==> src/rtl/seg_scan_pkg.sv <==
// seg_scan_pkg: shared types and segment patterns for the display scan receiver.
// Patterns are active-low {g,f,e,d,c,b,a}; dp is handled separately.
package seg_scan_pkg;

    localparam int NUM_DIGITS = 8;

    typedef enum logic [1:0] {
        IDLE,
        SETTLE,
        CAPTURE,
        HOLD
    } state_t;

    localparam logic [6:0] SEG_0     = 7'h40;
    localparam logic [6:0] SEG_1     = 7'h79;
    localparam logic [6:0] SEG_2     = 7'h24;
    localparam logic [6:0] SEG_3     = 7'h30;
    localparam logic [6:0] SEG_4     = 7'h19;
    localparam logic [6:0] SEG_5     = 7'h12;
    localparam logic [6:0] SEG_6     = 7'h02;
    localparam logic [6:0] SEG_7     = 7'h78;
    localparam logic [6:0] SEG_8     = 7'h00;
    localparam logic [6:0] SEG_9     = 7'h10;
    localparam logic [6:0] SEG_A     = 7'h08;
    localparam logic [6:0] SEG_B     = 7'h03;
    localparam logic [6:0] SEG_C     = 7'h46;
    localparam logic [6:0] SEG_D     = 7'h21;
    localparam logic [6:0] SEG_E     = 7'h06;
    localparam logic [6:0] SEG_F     = 7'h0E;
    localparam logic [6:0] SEG_BLANK = 7'h7F;

    // Index of the (single) set bit of a digit-select mask.
    function automatic logic [2:0] digit_index(input logic [7:0] sel);
        logic [2:0] idx;
        idx = 3'd0;
        for (int i = 0; i < NUM_DIGITS; i++) begin
            if (sel[i]) idx = 3'(i);
        end
        return idx;
    endfunction

endpackage

==> src/rtl/seg_scan_capture_seg7_to_hex.sv <==
// seg7_to_hex: combinational 7-segment pattern to hex nibble decoder.
// A fully dark digit decodes as a valid 0.
module seg7_to_hex
    import seg_scan_pkg::*;
(
    input  logic [6:0] seg,
    output logic [3:0] nibble,
    output logic       valid
);

    // Table lookup; anything not in the table is flagged invalid.
    always_comb begin
        nibble = 4'h0;
        valid  = 1'b1;
        case (seg)
            SEG_0:     nibble = 4'h0;
            SEG_1:     nibble = 4'h1;
            SEG_2:     nibble = 4'h2;
            SEG_3:     nibble = 4'h3;
            SEG_4:     nibble = 4'h4;
            SEG_5:     nibble = 4'h5;
            SEG_6:     nibble = 4'h6;
            SEG_7:     nibble = 4'h7;
            SEG_8:     nibble = 4'h8;
            SEG_9:     nibble = 4'h9;
            SEG_A:     nibble = 4'hA;
            SEG_B:     nibble = 4'hB;
            SEG_C:     nibble = 4'hC;
            SEG_D:     nibble = 4'hD;
            SEG_E:     nibble = 4'hE;
            SEG_F:     nibble = 4'hF;
            SEG_BLANK: nibble = 4'h0;
            default:   valid  = 1'b0;
        endcase
    end

endmodule

==> src/rtl/seg_scan_capture.sv <==
// seg_scan_capture: receives the multiplexed SEG/AN scan and rebuilds the display word.
// Optional macro FRAME_CHANGE_EN adds the frame_changed output.
module seg_scan_capture
    import seg_scan_pkg::*;
#(
    parameter int STABLE_CYCLES = 4,
    parameter int FRAME_TIMEOUT = 65535
) (
    input  logic        clk,
    input  logic        clr,
    input  logic [7:0]  seg,
    input  logic [7:0]  an,
    output logic [31:0] disp_word,
    output logic [7:0]  disp_dp,
    output logic        frame_valid,
    output logic        decode_err,
    output logic [2:0]  err_digit
`ifdef FRAME_CHANGE_EN
    ,
    output logic        frame_changed
`endif
);

    localparam int TW = $clog2(FRAME_TIMEOUT + 1);

    state_t        state_q;
    state_t        state_d;
    logic [7:0]    latch_an;
    logic [7:0]    latch_seg;
    logic [7:0]    stab_cnt;
    logic [7:0]    an_act;
    logic          one_hot;
    logic          multi;
    logic          match;
    logic          settled;
    logic [2:0]    dig_idx;
    logic [3:0]    hex_nib;
    logic          hex_ok;
    logic [31:0]   shadow_word;
    logic [31:0]   word_upd;
    logic [7:0]    shadow_dp;
    logic [7:0]    dp_upd;
    logic [7:0]    seen;
    logic [7:0]    seen_upd;
    logic          cap;
    logic          cap_ok;
    logic          frame_done;
    logic          tmo_hit;
    logic [TW-1:0] tmo_cnt;

    assign an_act     = ~an;
    assign multi      = (an_act & (an_act - 8'd1)) != 8'd0;
    assign one_hot    = (an_act != 8'd0) && !multi;
    assign match      = (an == latch_an) && (seg == latch_seg);
    assign settled    = ({1'b0, stab_cnt} + 9'd1) >= 9'(STABLE_CYCLES);
    assign dig_idx    = digit_index(~latch_an);
    assign cap        = (state_q == CAPTURE);
    assign cap_ok     = cap && hex_ok;
    assign tmo_hit    = (tmo_cnt == TW'(FRAME_TIMEOUT));
    assign frame_done = (seen_upd == 8'hFF);

    seg7_to_hex u_dec (
        .seg    (latch_seg[6:0]),
        .nibble (hex_nib),
        .valid  (hex_ok)
    );

    // State register.
    always_ff @(posedge clk) begin
        if (clr) state_q <= IDLE;
        else     state_q <= state_d;
    end

    // Next-state logic for the scan tracker.
    always_comb begin
        state_d = state_q;
        case (state_q)
            IDLE:    if (one_hot) state_d = SETTLE;
            SETTLE: begin
                if (!match)       state_d = IDLE;
                else if (settled) state_d = CAPTURE;
            end
            CAPTURE: state_d = HOLD;
            HOLD:    if (an != latch_an) state_d = IDLE;
            default: state_d = IDLE;
        endcase
    end

    // Latch the digit being settled and count how long it has held.
    always_ff @(posedge clk) begin
        if (clr) begin
            latch_an  <= 8'hFF;
            latch_seg <= 8'hFF;
            stab_cnt  <= 8'd0;
        end else if (state_q == IDLE && one_hot) begin
            latch_an  <= an;
            latch_seg <= seg;
            stab_cnt  <= 8'd1;
        end else if (state_q == SETTLE && match) begin
            stab_cnt  <= stab_cnt + 8'd1;
        end
    end

    // Shadow contents after merging this cycle's capture.
    always_comb begin
        word_upd = shadow_word;
        dp_upd   = shadow_dp;
        seen_upd = seen;
        if (cap_ok) begin
            word_upd[{dig_idx, 2'b00} +: 4] = hex_nib;
            dp_upd[dig_idx]                 = ~latch_seg[7];
            seen_upd[dig_idx]               = 1'b1;
        end
    end

    // Shadow slots, frame publication and sticky error reporting.
    always_ff @(posedge clk) begin
        if (clr) begin
            shadow_word <= 32'd0;
            shadow_dp   <= 8'd0;
            seen        <= 8'd0;
            disp_word   <= 32'd0;
            disp_dp     <= 8'd0;
            frame_valid <= 1'b0;
            decode_err  <= 1'b0;
            err_digit   <= 3'd0;
        end else begin
            frame_valid <= 1'b0;
            shadow_word <= word_upd;
            shadow_dp   <= dp_upd;
            if (frame_done) begin
                disp_word   <= word_upd;
                disp_dp     <= dp_upd;
                frame_valid <= 1'b1;
                seen        <= 8'd0;
            end else if (!cap && tmo_hit) begin
                seen <= 8'd0;
            end else begin
                seen <= seen_upd;
            end
            if (cap && !hex_ok) begin
                decode_err <= 1'b1;
                err_digit  <= dig_idx;
            end
            if (state_q == IDLE && multi) decode_err <= 1'b1;
        end
    end

    // Saturating idle counter; any capture restarts it.
    always_ff @(posedge clk) begin
        if (clr)          tmo_cnt <= '0;
        else if (cap)     tmo_cnt <= '0;
        else if (!tmo_hit) tmo_cnt <= tmo_cnt + TW'(1);
    end

`ifdef FRAME_CHANGE_EN
    logic prev_ok;

    // Flag frames whose published value differs from the one on display.
    always_ff @(posedge clk) begin
        if (clr) begin
            frame_changed <= 1'b0;
            prev_ok       <= 1'b0;
        end else begin
            frame_changed <= 1'b0;
            if (frame_done) begin
                frame_changed <= !prev_ok ||
                                 ({dp_upd, word_upd} != {disp_dp, disp_word});
                prev_ok       <= 1'b1;
            end
        end
    end
`endif

endmodule

==> config.mk <==
export PLATFORM = ihp-sg13g2
export DESIGN_NAME = seg_scan_capture
export DESIGN_NICKNAME = d
export VERILOG_FILES = /design/src/rtl/seg_scan_pkg.sv /design/src/rtl/seg_scan_capture_seg7_to_hex.sv /design/src/rtl/seg_scan_capture.sv
export SDC_FILE = /design/constraint.sdc
export NUM_CORES = 1
export LEC_CHECK = 0
export BUFFER_PORTS_ARGS = -buffer_cell sg13g2_buf_2
export CORE_UTILIZATION = 64
export CTS_CLUSTER_SIZE = 4
export DETAILED_ROUTE_END_ITERATION = 10
export GPL_TIMING_DRIVEN = 0
export PLACE_DENSITY = 0.93
export SLEW_MARGIN = 20
export SYNTH_ARGS = -nofsm -noshare
export SYNTH_HDL_FRONTEND = slang
export SYNTH_HIERARCHICAL = 1
export SYNTH_SLANG_ARGS = --single-unit
==> constraint.sdc <==
create_clock -name clk -period 3.9 [get_ports clk]
set_clock_uncertainty 0.1 [all_clocks]
set_input_delay 0.78 -clock clk [delete_from_list [all_inputs] [get_ports clk]]
set_output_delay 0.78 -clock clk [all_outputs]
set_load 0.1 [all_outputs]
# After elaboration in Yosys (flattened, before gate mapping)
# Index checks and enable logic that the tools add are counted.
dict set report totals {
  ff_bits 135
  inputBits 18
  out_inout_bits 45
  wordCells 105
}
dict set report op_classes {
  add_sub_neg 5
  order_cmp 3
  n_eq_ne 27
  n_shift 2
  n_mux 26
  bitwise_logic 5
  n_reduce_logical 23
}
# operator count
set ops {}
lappend ops {{$pmux W4 S15} 1}
lappend ops {{$eq A7 B7 Y1 const B} 5}
lappend ops {{$bwmux W32} 1}
lappend ops {{$mux W32} 1}
lappend ops {{$shift A4 B7 Y32 const A} 1}
lappend ops {{$shiftx A4 B7 Y32} 1}
lappend ops {{$eq A7 B5 Y1 const B} 3}
lappend ops {{$eq A7 B6 Y1 const B} 3}
lappend ops {{$mux W3} 6}
lappend ops {{$reduce_or A17 Y1} 1}
lappend ops {{$add A16 B1 Y16 const B} 1}
lappend ops {{$eq A16 B16 Y1 const B} 1}
lappend ops {{$eq A8 B8 Y1} 2}
lappend ops {{$mux W8} 2}
lappend ops {{$not A8 Y8} 2}
lappend ops {{$reduce_bool A8 Y1} 2}
lappend ops {{$eq A7 B2 Y1 const B} 2}
lappend ops {{$eq A7 B4 Y1 const B} 2}
lappend ops {{$add A8 B1 Y9 const B} 1}
lappend ops {{$ge A9 B3 Y1 const B} 1}
lappend ops {{$logic_and A1 B1 Y1} 9}
lappend ops {{$add A8 B1 Y8 const B} 1}
lappend ops {{$and A8 B8 Y8} 1}
lappend ops {{$bwmux W8} 1}
lappend ops {{24 further kinds} 40}

# Longest topological paths before layout
# Gate-level depths: netlist of the first run.
dict set report logic_depth {
  depth_word 16
  depth_mapped 15
}

# By module
# Netlist of the first run, hierarchy kept.
# mod n_inst cells_per_inst area_each_um2 seq_area_each_um2
set modules_own_cells {}
lappend modules_own_cells {seg_scan_capture 1 675 11913.3 6613.5}
lappend modules_own_cells {seg7_to_hex 1 64 794.6 0.0}

# Least setup slack after synthesis of the first run
# Ideal clock, no wire load.
dict set report synth_path {
  path_kind {register -> register}
  start {reg latch_seg[4]}
  end {reg disp_dp[0]}
  arrival_ns 1.900
  slack_ns 1.782
  stages_incl_launch_ff 16
  cell_sequence {dfrbpq_1 -> buf_16 -> nor2_2 -> nand3_1 -> o21ai_1 -> or3_1 -> or4_1 -> nand3b_1 -> buf_4 -> nor3_2 -> nor2_2 -> nor4_2 -> nand3_1 -> buf_4 -> buf_8 -> mux2_1}
}
dict set report synth_between {
  elab_chain_cells 6
}
# item line
set synth_lines {}
lappend synth_lines {{start: declaration} seg_scan_capture.sv:29} ;# logic [7:0] latch_seg;
lappend synth_lines {{start signal: assignment} seg_scan_capture.sv:97} ;# latch_seg <= seg;
lappend synth_lines {{$eq A7 B7 Y1 (tied with other cells)} seg_scan_capture_seg7_to_hex.sv:15} ;# case (seg)
lappend synth_lines {{$reduce_or A17 Y1 (no line) (*)} n/a}
lappend synth_lines {{$mux W1 (*)} seg_scan_capture_seg7_to_hex.sv:15}
lappend synth_lines {{named net hex_ok} seg_scan_capture.sv:38} ;# logic hex_ok;
lappend synth_lines {{$logic_and A1 B1 Y1 (*)} seg_scan_capture.sv:58} ;# assign cap_ok = cap && hex_ok;
lappend synth_lines {{$mux W8} seg_scan_capture.sv:109} ;# if (cap_ok) begin
lappend synth_lines {{$eq A8 B8 Y1} seg_scan_capture.sv:60} ;# assign frame_done = (seen_upd == 8'hFF);
lappend synth_lines {{end signal: assignment} seg_scan_capture.sv:133} ;# disp_dp <= dp_upd;
lappend synth_lines {{end: declaration} seg_scan_capture.sv:14} ;# output logic [7:0] disp_dp,
# Mark *: on every way through the listed nets, which the timed path passes. The rest lies on a longest branch.
# A chain may end at the register's enable or synchronous reset.

# Final worst setup path of the first run
dict set report layout_path {
  start {reg latch_seg[3]}
  end {reg disp_dp[5]}
}
# Same word-level chain as after synthesis.

==> results of run 1 <==
metrics by stage:
step / total power (W) / instances / utilization / area (sq um) / setup WS, ps
after global placement: 0.001978 / 929 / 0.7414 / 14190 / 1322
after detailed placement: 0.001986 / 966 / 0.7554 / 14460 / 673.6
after CTS: 0.003725 / 1022 / 0.8360 / 16000 / 515.3
after global routing: 0.003816 / 1022 / 0.8360 / 16000 / 322.6
final: 0.003731 / 1022 / 0.8360 / 16000 / 481.0
after floorplan: 0.001957 / 873 / - / 13680 / 1782
tightest hold or removal path: cells and delay by family, from the launching register on:
family	cells	cell delay, ps
flops	1	160
simple gates	1	40
compound gates	1	60
metal layers:
metal   vias up  GRT usage  part of all wire
Metal4        4    0.01632             0.093
Metal3      369     0.1665              0.39
Metal2     2912     0.3412              0.52
Metal5        -          0           0.00071
Metal1     2998          -                 -
power groups by stage:
stage	clock [W]	combinational [W]	sequential, W
2_1_floorplan	0	0.0000715	0.00189
3_3_place_gp	0	0.0000933	0.00188
3_5_place_dp	0	0.000101	0.00189
4_1_cts	0.00175	0.000105	0.00187
5_1_grt	0.00182	0.000122	0.00187
6_report	0.00175	0.000112	0.00187
cell type report:
class,instances,area [sq um]
flip-flops and latches,135,6613
multi-input cells,525,5291
fillers,670,3139
clock buffers,49,1504
tie cells,135,979.8
repair buffers,93,776.6
plain buffers,58,687.7
inverters,20,108.9
clock inverters,7,38.10
worst paths after layout:
path,endpoint,start,depth (start not counted),slack [ps]
min,shadow_word[25],shadow_word[25],2,210
max,disp_dp[5],latch_seg[3],19,480
min reg2reg,shadow_word[25],shadow_word[25],2,210
max reg2reg,disp_dp[5],latch_seg[3],19,480
cell usage in the layout, fill, tap and decap left out, types with 15 or more instances in the layout:
master / Yosys / final
a21oi_1: 50 / 50
buf_1: 35 / 72
buf_16: 2 / 18
buf_2: 8 / 64
buf_8: 9 / 42
dfrbpq_1: 135 / 135
inv_1: 20 / 27
mux2_1: 42 / 42
nand2_1: 69 / 69
nand2b_1: 35 / 35
nand3_1: 32 / 32
nand4_1: 15 / 15
nor2_1: 76 / 76
nor2b_1: 51 / 51
nor3_1: 26 / 26
o21ai_1: 30 / 30
tiehi: 1 / 135
xnor2_1: 19 / 19
xor2_1: 16 / 16
state kept, by name, summed over array words and instances (netlist names):
signal       cells
disp_word       32
disp_dp          8
state_q          2
err_digit        3
frame_valid      1
shadow_word     32
tmo_cnt         16
latch_seg        8
shadow_dp        8
latch_an         8
decode_err       1
seen             8
stab_cnt         8
kinds of logic after synthesis:
family / count (synthesis)
xor gates and xnor gates: 35
and+or+nand+nor: 360
AOI/OAI and AO/OA: 88
muxes: 42
DFF: 135
buffers and inverters: 78
other: 1
==> metrics.csv, run 1 <==
stage,metric,value,unit
global_routing,global-route wire length before repair,43.78,mm
sta,Fmax,292.5,MHz
global_routing,GRT Overall Usage,0.1255,
sta,setup violators final,0,
global_routing,initial antenna violation count,0,
job,max_cap viols,0,
synthesis,yosys warns,4,
synthesis,combinational family with the most area after synthesis,simple AND/OR/NAND/NOR gates,
clock_network,Post-CTS Setup Repair Bufs,0,
placement,final HPWL from detailed placement,18.33,mm
detailed_routing,Metal2 wire length,14.61,mm
synthesis,post-synthesis sequential area ratio,0.5204,
synthesis,post-synthesis compound-gate area fraction,0.06509,
placement,port bufs,56,
floorplan,num ports,63,
clock_network,clock tree root buffer cell,buf_8,
floorplan,row cnt,36,
detailed_routing,Metal4 wire len,2.604,mm
clock_network,CTS tree,done,
detailed_routing,Vias/cell,6.148,
clock_network,hold buffer count at CTS,0,
power,Reg power frac,0.501,
synthesis,"Distinct cells, synth",38,
critical_path,CP cell instances,buf_8 -> buf_1 -> nand3b_1 -> o21ai_1 -> and3_1 -> or3_1 -> or4_1 -> nand3b_1 -> buf_4 -> buf_1 -> nor3_2 -> buf_1 -> nor2_2 -> nor4_2 -> nand3_1 -> buf_4 -> buf_8 -> buf_1 -> mux2_1,
synthesis,Synth area leader,dfrbpq_1,
finish,Antenna Cells,0,
sta,final clock period utilization by the worst path,0.8767,
placement,GPL Wtd Cong,0.4766,
detailed_routing,Final ANT Viol Nets,0,
hold_path,worst hold path class,reg -> reg,
sta,relative slew slack,0.8472,
clock_network,CTS Buf Count,49,
synthesis,ys flop type,dfrbpq_1,
run_status,outcome,"complete, but fails checks",
synthesis,area share of and/or/nand/nor cells after synthesis,0.2513,
synthesis,"Cell Area, Synth",12710,sq um
clock_network,CTS max path bufs,3,
floorplan,Core Area,19140,sq um
critical_path,Worst setup SP type,register,
detailed_routing,Pre-antenna DRT Iters,7,
sta,max-fanout violation count,1,
clock_network,later-pin clock latency in the skew report,370,ps
clock_network,PostCTS Resize Cnt,0,
floorplan,initial core utilization,0.6640,
critical_path,WP data arrival,3560,ps
critical_path,"CP delay by family, top",simple AND/OR/NAND/NOR gates,
sta,RSZ-0062 raised after global routing,false,
detailed_routing,routed vias,6283,
synthesis,syn_area_per_cell,17.20,sq um
critical_path,CP bufs+invs,8,
synthesis,multiplexer share of the synthesized area,0.05997,
critical_path,CP max FO,8,
floorplan,# Taps,0,
floorplan,die area,30940,sq um
finish,fraction of layout cells with a size suffix above 1,0.1409,
finish,area grow syn2layout,25.90,%
synthesis,most numerous cell in the Yosys netlist,dfrbpq_1,
power,fraction of power spent switching nets,0.1636,
global_routing,pin count of the biggest net entering global routing,17,
power,leakage power total,322.2,nW
synthesis,Area contributors post-synth,"dfrbpq_1 52%, mux2_1 6.0%, nor2_1 4.3%, nand2_1 3.9%, nor2b_1 3.6%",
synthesis,post-synthesis xor/xnor area fraction,0.03998,
critical_path,critical path class,reg -> reg,
synthesis,Post-synth top cells,"135 x dfrbpq_1, 76 x nor2_1, 69 x nand2_1",
detailed_routing,initial DRC count,507,
global_routing,gr ovfl total,0,
power,"IR drop worst, VDD",2.148,mV
run_status,failing checks,max-fanout violations,
synthesis,Synth top area share,0.5204,
clock_network,clock tree sinks,135,
sta,Final Max Slew Viols,0,
critical_path,cell mode on critical path,buf_1,
sta,setup TNS,0,ps
finish,fin nets,1035,
critical_path,Critical Path RT,4040,ps
synthesis,Synth Instances,739,
power,Psw,0.0006103,W
power,Combinational Power Share,0.030,
sta,Fin Hold WS,208.5,ps
floorplan,die width,175.9,microns
sta,Slew @ Worst Pin,383.2,ps
power,cell internal pwr,0.003120,W
clock_network,Clock Pin Slew Worst Setup and Hold Paths,20,ps
critical_path,Slowest Stage Delay on Critical Path,300,ps
critical_path,crit end category,register,
detailed_routing,DRC errors left,0,
detailed_routing,Metal3 wire len,10.89,mm
clock_network,CTS H-tree depth,5,
power,clock share of power,0.469,
power,PD cells,233.2,nW/um^2
critical_path,"slowest stage cell, crit path",dfrbpq_1,
sta,Hold Fails Final Rpt,0,
global_routing,vias in the first global route,6207,
synthesis,Synth Register Bits,135,
detailed_routing,wire per inst,27.51,microns
detailed_routing,WL final,28.12,mm
sta,Tmin final,3419,ps
floorplan,Die Ht,175.9,microns
(Power assumes the default switching activity.)
==> inputs of run 2 (changes only) <==
--- a/config.mk
+++ b/config.mk
@@ -5,6 +5,7 @@
 export SDC_FILE = /design/constraint.sdc
 export NUM_CORES = 1
 export LEC_CHECK = 0
+export ABC_AREA = 1
 export BUFFER_PORTS_ARGS = -buffer_cell sg13g2_buf_2
 export CORE_UTILIZATION = 64
 export CTS_CLUSTER_SIZE = 4
==> metrics.csv, run 2 <==
stage,metric,value,unit
clock_network,later-pin clock latency in the skew report,370,ps
sta,relative slew slack,0.8563,
detailed_routing,Final ANT Viol Nets,0,
critical_path,critical path class,reg -> reg,
floorplan,Die Ht,175.7,microns
synthesis,most numerous cell in the Yosys netlist,nand2_1,
critical_path,CP Depth,19,
sta,Fin Hold WS,186.3,ps
sta,final clock period utilization by the worst path,0.7045,
floorplan,Core Area,19070,sq um
critical_path,CP cell instances,nand3_1 -> nor2_1 -> nor2_1 -> nand2_1 -> nor2b_2 -> nand2_1 -> nand2_2 -> nor2_2 -> nand4_1 -> buf_1 -> nand2_1 -> nand2_1 -> nor2_2 -> nand2_1 -> buf_2 -> buf_4 -> buf_1 -> nand3_1 -> nand2_1,
synthesis,ys flop type,dfrbpq_1,
power,leakage power total,317.7,nW
floorplan,initial core utilization,0.6647,
sta,Slew @ Worst Pin,360.3,ps
clock_network,CTS max path bufs,3,
sta,Hold Fails Final Rpt,0,
finish,most frequent cells in the layout,"163 x nand2_1, 135 x dfrbpq_1, 135 x tiehi",
clock_network,clock tree root buffer cell,buf_8,
critical_path,CP max FO,8,
finish,"commonest non-fill, non-tap cell in the layout",nand2_1,
finish,fin nets,1149,
finish,Non-Filler Instances,1136,
synthesis,multiplexer share of the synthesized area,0,
synthesis,"Cell Area, Synth",12680,sq um
detailed_routing,Pre-antenna DRT Iters,5,
detailed_routing,wire per inst,26.07,microns
hold_path,worst hold path depth,2,
sta,RSZ-0062 raised after global routing,false,
clock_network,CTS tree,done,
hold_path,worst hold path class,reg -> reg,
finish,top flop regs,"disp_word (32), shadow_word (32), tmo_cnt (16)",
global_routing,global-route wire length before repair,46.84,mm
detailed_routing,initial DRC count,678,
clock_network,Clock Pin Slew Worst Setup and Hold Paths,30,ps
finish,fraction of layout cells with a size suffix above 1,0.1461,
sta,max-fanout violation count,1,
synthesis,Synth Instances,845,
global_routing,initial antenna violation count,0,
run_status,outcome,"complete, but fails checks",
sta,Tmin final,2748,ps
synthesis,"Distinct cells, synth",30,
synthesis,post-synthesis xor/xnor area fraction,0.02862,
floorplan,die area,30880,sq um
global_routing,pin count of the biggest net entering global routing,17,
synthesis,combinational family with the most area after synthesis,simple AND/OR/NAND/NOR gates,
detailed_routing,Vias/cell,6.148,
detailed_routing,DRC errors left,0,
global_routing,gr ovfl total,0,
critical_path,Slowest Stage Delay on Critical Path,280,ps
critical_path,worst-case reg-to-reg path depth,19,
floorplan,num ports,63,
placement,GPL Wtd Cong,0.4720,
clock_network,CTS H-tree depth,5,
synthesis,Post-synth top cells,"163 x nand2_1, 135 x dfrbpq_1, 88 x nor2_1",
sta,setup violators final,0,
sta,Final Max Slew Viols,0,
placement,port bufs,61,
clock_network,PostCTS Resize Cnt,0,
finish,Antenna Cells,0,
critical_path,cell mode on critical path,nand2_1,
critical_path,"CP delay by family, top",simple AND/OR/NAND/NOR gates,
floorplan,# Taps,0,
synthesis,syn_area_per_cell,15.00,sq um
synthesis,Synth Register Bits,135,
floorplan,row cnt,36,
critical_path,Critical Path RT,4050,ps
clock_network,Post-CTS Setup Repair Bufs,0,
synthesis,post-synthesis compound-gate area fraction,0.08344,
critical_path,crit end category,register,
placement,final HPWL from detailed placement,19.30,mm
critical_path,WP data arrival,2890,ps
synthesis,post-synthesis sequential area ratio,0.5217,
synthesis,Synth top area share,0.5217,
critical_path,Worst setup SP type,register,
sta,Fmax,363.9,MHz
power,"IR drop worst, VDD",3.704,mV
synthesis,Synth area leader,dfrbpq_1,
synthesis,area share of and/or/nand/nor cells after synthesis,0.3023,
global_routing,GRT Overall Usage,0.1316,
job,max_cap viols,0,
power,PD cells,235.8,nW/um^2
floorplan,die width,175.7,microns
finish,area grow syn2layout,26.49,%
detailed_routing,WL final,29.62,mm
global_routing,vias in the first global route,6812,
clock_network,CTS Buf Count,49,
critical_path,CP bufs+invs,4,
synthesis,yosys warns,4,
sta,setup TNS,0,ps
clock_network,hold buffer count at CTS,0,
run_status,failing checks,max-fanout violations,
clock_network,clock tree sinks,135,
synthesis,Area contributors post-synth,"dfrbpq_1 52%, nand2_1 9.3%, a21oi_1 5.9%, nor2_1 5.0%, nand4_1 4.6%",
detailed_routing,routed vias,6984,
critical_path,"slowest stage cell, crit path",dfrbpq_1,
placement,placed cells,1080,
[run 2: path summary, 6_finish.rpt]
| path | slack [ps] | startpoint | to |
|---|---|---|---|
| hold / removal | 190 | tmo_cnt[1] | tmo_cnt[1] |
| setup / recovery | 1150 | latch_seg[5] | disp_word[26] |
| hold reg to reg | 190 | tmo_cnt[1] | tmo_cnt[1] |
| setup reg to reg | 1150 | latch_seg[5] | disp_word[26] |
[run 2: area by class of cell]
| type | instances | area (sq um) |
|---|---|---|
| inverter | 70 | 391.9 |
| buffer | 47 | 411.9 |
| tie | 135 | 979.8 |
| clock inverter | 7 | 38.10 |
| multi-input combinational | 592 | 5253 |
| timing repair buffer | 101 | 843.7 |
| clock buffer | 49 | 1504 |
| fill | 646 | 3037 |
| sequential | 135 | 6613 |
[run 2: per-layer routing]
layer / vias up / track usage / routed length [microns]
Metal5: - / 0 / 97
Metal4: 13 / 0.02082 / 3165
Metal1: 3319 / - / -
Metal3: 506 / 0.1792 / 11410
Metal2: 3146 / 0.3486 / 14940
[run 2: power breakdown]
group	switching [W]	internal, W
Clock	0.000527	0.00122
Combinational	0.000112	0.0000392
Sequential	0.00000863	0.00187
Total	0.000648	0.00313
[run 2: logic make-up after synthesis]
family / after synthesis
other: 1
DFF: 135
AOI/OAI and AO/OA: 115
and+or+nand+nor: 452
buffers and inverters: 117
xor gates and xnor gates: 25
[run 2: stage by stage]
stage | power (W) | setup WS [ps] | utilization | instance area, sq um
CTS | 0.003765 | 1258 | 0.8408 | 16040
detailed placement | 0.002033 | 1431 | 0.7599 | 14490
floorplan | 0.001990 | 1924 | - | 13650
global route | 0.003858 | 976.3 | 0.8408 | 16040
global placement | 0.002021 | 1627 | 0.7447 | 14200
finish | 0.003781 | 1152 | 0.8408 | 16040
[run 2: worst reg2reg max path, stage by stage (launching register included)]
cell and delay, ps:
dfrbpq_1 280, nand3_1 210, nor2_1 150, nor2_1 100, nand2_1 70, nor2b_2 40, nand2_1 60, nand2_2 100
nor2_2 150, nand4_1 130, buf_1 190, nand2_1 120, nand2_1 110, nor2_2 150, nand2_1 80, buf_2 140
buf_4 100, buf_1 180, nand3_1 100, nand2_1 60
==> inputs of run 3 (changes only) <==
--- a/config.mk
+++ b/config.mk
@@ -7,11 +7,11 @@
 export LEC_CHECK = 0
 export ABC_AREA = 1
 export BUFFER_PORTS_ARGS = -buffer_cell sg13g2_buf_2
-export CORE_UTILIZATION = 64
+export CORE_UTILIZATION = 59
 export CTS_CLUSTER_SIZE = 4
 export DETAILED_ROUTE_END_ITERATION = 10
 export GPL_TIMING_DRIVEN = 0
-export PLACE_DENSITY = 0.93
+export PLACE_DENSITY = 0.86
 export SLEW_MARGIN = 20
 export SYNTH_ARGS = -nofsm -noshare
 export SYNTH_HDL_FRONTEND = slang
==> constraint.sdc (replaced) <==
create_clock -name clk -period 2.8 [get_ports clk]
set_clock_uncertainty 0.1 [all_clocks]
set_input_delay 0.56 -clock clk [delete_from_list [all_inputs] [get_ports clk]]
set_output_delay 0.56 -clock clk [all_outputs]
set_load 0.1 [all_outputs]
==> metrics.csv, run 3 (synthesized netlist as in run 2, its figures left out) <==
stage,metric,value,unit
critical_path,Slowest Stage Delay on Critical Path,280,ps
global_routing,initial antenna violation count,0,
finish,fin nets,1149,
critical_path,cell mode on critical path,nand2_1,
power,"IR drop worst, VDD",9.142,mV
finish,most frequent cells in the layout,"163 x nand2_1, 135 x dfrbpq_1, 135 x tiehi",
finish,area grow syn2layout,26.49,%
sta,Hold Fails Final Rpt,0,
clock_network,PostCTS Resize Cnt,0,
critical_path,WP data arrival,2700,ps
power,PD cells,327.0,nW/um^2
placement,pre-CTS setup slack,287.9,ps
sta,max-fanout violation count,1,
sta,relative slew slack,0.8810,
finish,top flop regs,"disp_word (32), shadow_word (32), tmo_cnt (16)",
sta,RSZ-0062 raised after global routing,false,
clock_network,clock tree sinks,135,
floorplan,die area,32970,sq um
detailed_routing,WL final,26.51,mm
finish,Layout fillers,891,
detailed_routing,initial DRC count,376,
floorplan,initial core utilization,0.6048,
floorplan,# Taps,0,
power,total power,0.005243,W
detailed_routing,DRC errors left,0,
clock_network,hold buffer count at CTS,0,
critical_path,Worst setup SP type,register,
finish,Antenna Cells,0,
critical_path,CP bufs+invs,5,
placement,final HPWL from detailed placement,19.29,mm
run_status,failing checks,max-fanout violations,
run_status,outcome,"complete, but fails checks",
detailed_routing,Vias/cell,5.783,
floorplan,Core Area,20960,sq um
detailed_routing,Final ANT Viol Nets,0,
clock_network,Post-CTS Setup Repair Bufs,0,
sta,Final Max Slew Viols,0,
critical_path,critical path class,reg -> reg,
job,max_cap viols,0,
placement,port bufs,61,
detailed_routing,Pre-antenna DRT Iters,5,
detailed_routing,wire per inst,23.33,microns
clock_network,Clock Pin Slew Worst Setup and Hold Paths,30,ps
finish,fraction of layout cells with a size suffix above 1,0.1461,
detailed_routing,routed vias,6569,
global_routing,GRT Overall Usage,0.1101,
sta,setup violators final,0,
hold_path,worst hold path class,reg -> reg,
critical_path,"CP delay by family, top",simple AND/OR/NAND/NOR gates,
sta,setup TNS,0,ps
sta,Fin Hold WS,187.0,ps
clock_network,CTS max path bufs,3,
clock_network,CTS H-tree depth,5,
clock_network,CTS tree,done,
floorplan,row cnt,38,
sta,Tmin final,2562,ps
critical_path,Critical Path RT,2940,ps
global_routing,pin count of the biggest net entering global routing,17,
sta,slack of the critical path,237.6,ps
power,leakage power total,416.6,nW
floorplan,die width,181.6,microns
global_routing,global-route wire length before repair,42.45,mm
floorplan,Die Ht,181.6,microns
critical_path,crit end category,register,
clock_network,later-pin clock latency in the skew report,370,ps
placement,GPL Wtd Cong,0.4783,
critical_path,CP max FO,8,
finish,"commonest non-fill, non-tap cell in the layout",nand2_1,
clock_network,clock tree root buffer cell,buf_8,
floorplan,num ports,63,
global_routing,vias in the first global route,6451,
clock_network,CTS Buf Count,49,
finish,"Core Util, Final",0.7651,
sta,Fmax,390.3,MHz
sta,final clock period utilization by the worst path,0.9152,
critical_path,CP cell instances,inv_4 -> nor2_2 -> nand2_1 -> nor2_1 -> nor2_1 -> nand2_1 -> nor2b_2 -> nand2_1 -> nand2_2 -> nor2_2 -> nand4_1 -> buf_1 -> nand2_1 -> nand2_1 -> nor2_2 -> nand2_1 -> buf_2 -> buf_4 -> buf_1 -> nand3_1 -> nand2_1,
sta,Slew @ Worst Pin,298.3,ps
global_routing,gr ovfl total,0,
critical_path,"slowest stage cell, crit path",dfrbpq_1,
-- run 3: cell counts in the layout (fill, tap and decap cells not counted) --
Identical to the previous run, type by type.
-- run 3: power breakdown --
part / internal, W / switching, W
clock: 0.00170 / 0.000723
combinational: 0.0000545 / 0.000145
sequential: 0.00261 / 0.0000118
-- run 3: worst paths after layout --
| kind | startpoint | to | slack, ps | depth (start not counted) |
|---|---|---|---|---|
| worst max-delay path | latch_seg[3] | disp_dp[0] | 240 | 21 |
| worst min-delay path | disp_word[19] | disp_word[19] | 190 | 2 |
| worst max register to register | latch_seg[3] | disp_dp[0] | 240 | 21 |
| worst min register to register | disp_word[19] | disp_word[19] | 190 | 2 |
-- run 3: through the flow --
stage / instances / instance area (sq um)
after floorplan: 979 / 13650
after CTS: 1136 / 16040
after global routing: 1136 / 16040
after global placement: 1040 / 14200
after detailed placement: 1080 / 14490
final: 1136 / 16040
-- run 3: worst min-delay path, delay by kind of cell, from the launching register on --
family        cells  cell delay (ps)
flops             1              170
simple gates      2               80
-- run 3: routing by layer --
layer,up-vias,GRT usage,wire length (microns)
Metal5,-,0,41
Metal4,8,0.004768,1497
Metal3,258,0.1596,10940
Metal2,2977,0.2921,14030
Metal1,3326,-,-
-- run 3: layout make-up --
type                    instances  area, sq um  share of cell area
clock buffers                  49         1504             0.09380
repair buffers                101        843.7             0.05261
flip-flops and latches        135         6613              0.4124
multi-input cells             592         5253              0.3276
clock inverters                 7        38.10            0.002376
plain buffers                  47        411.9             0.02568
inverters                      70        391.9             0.02444
tie cells                     135        979.8             0.06110
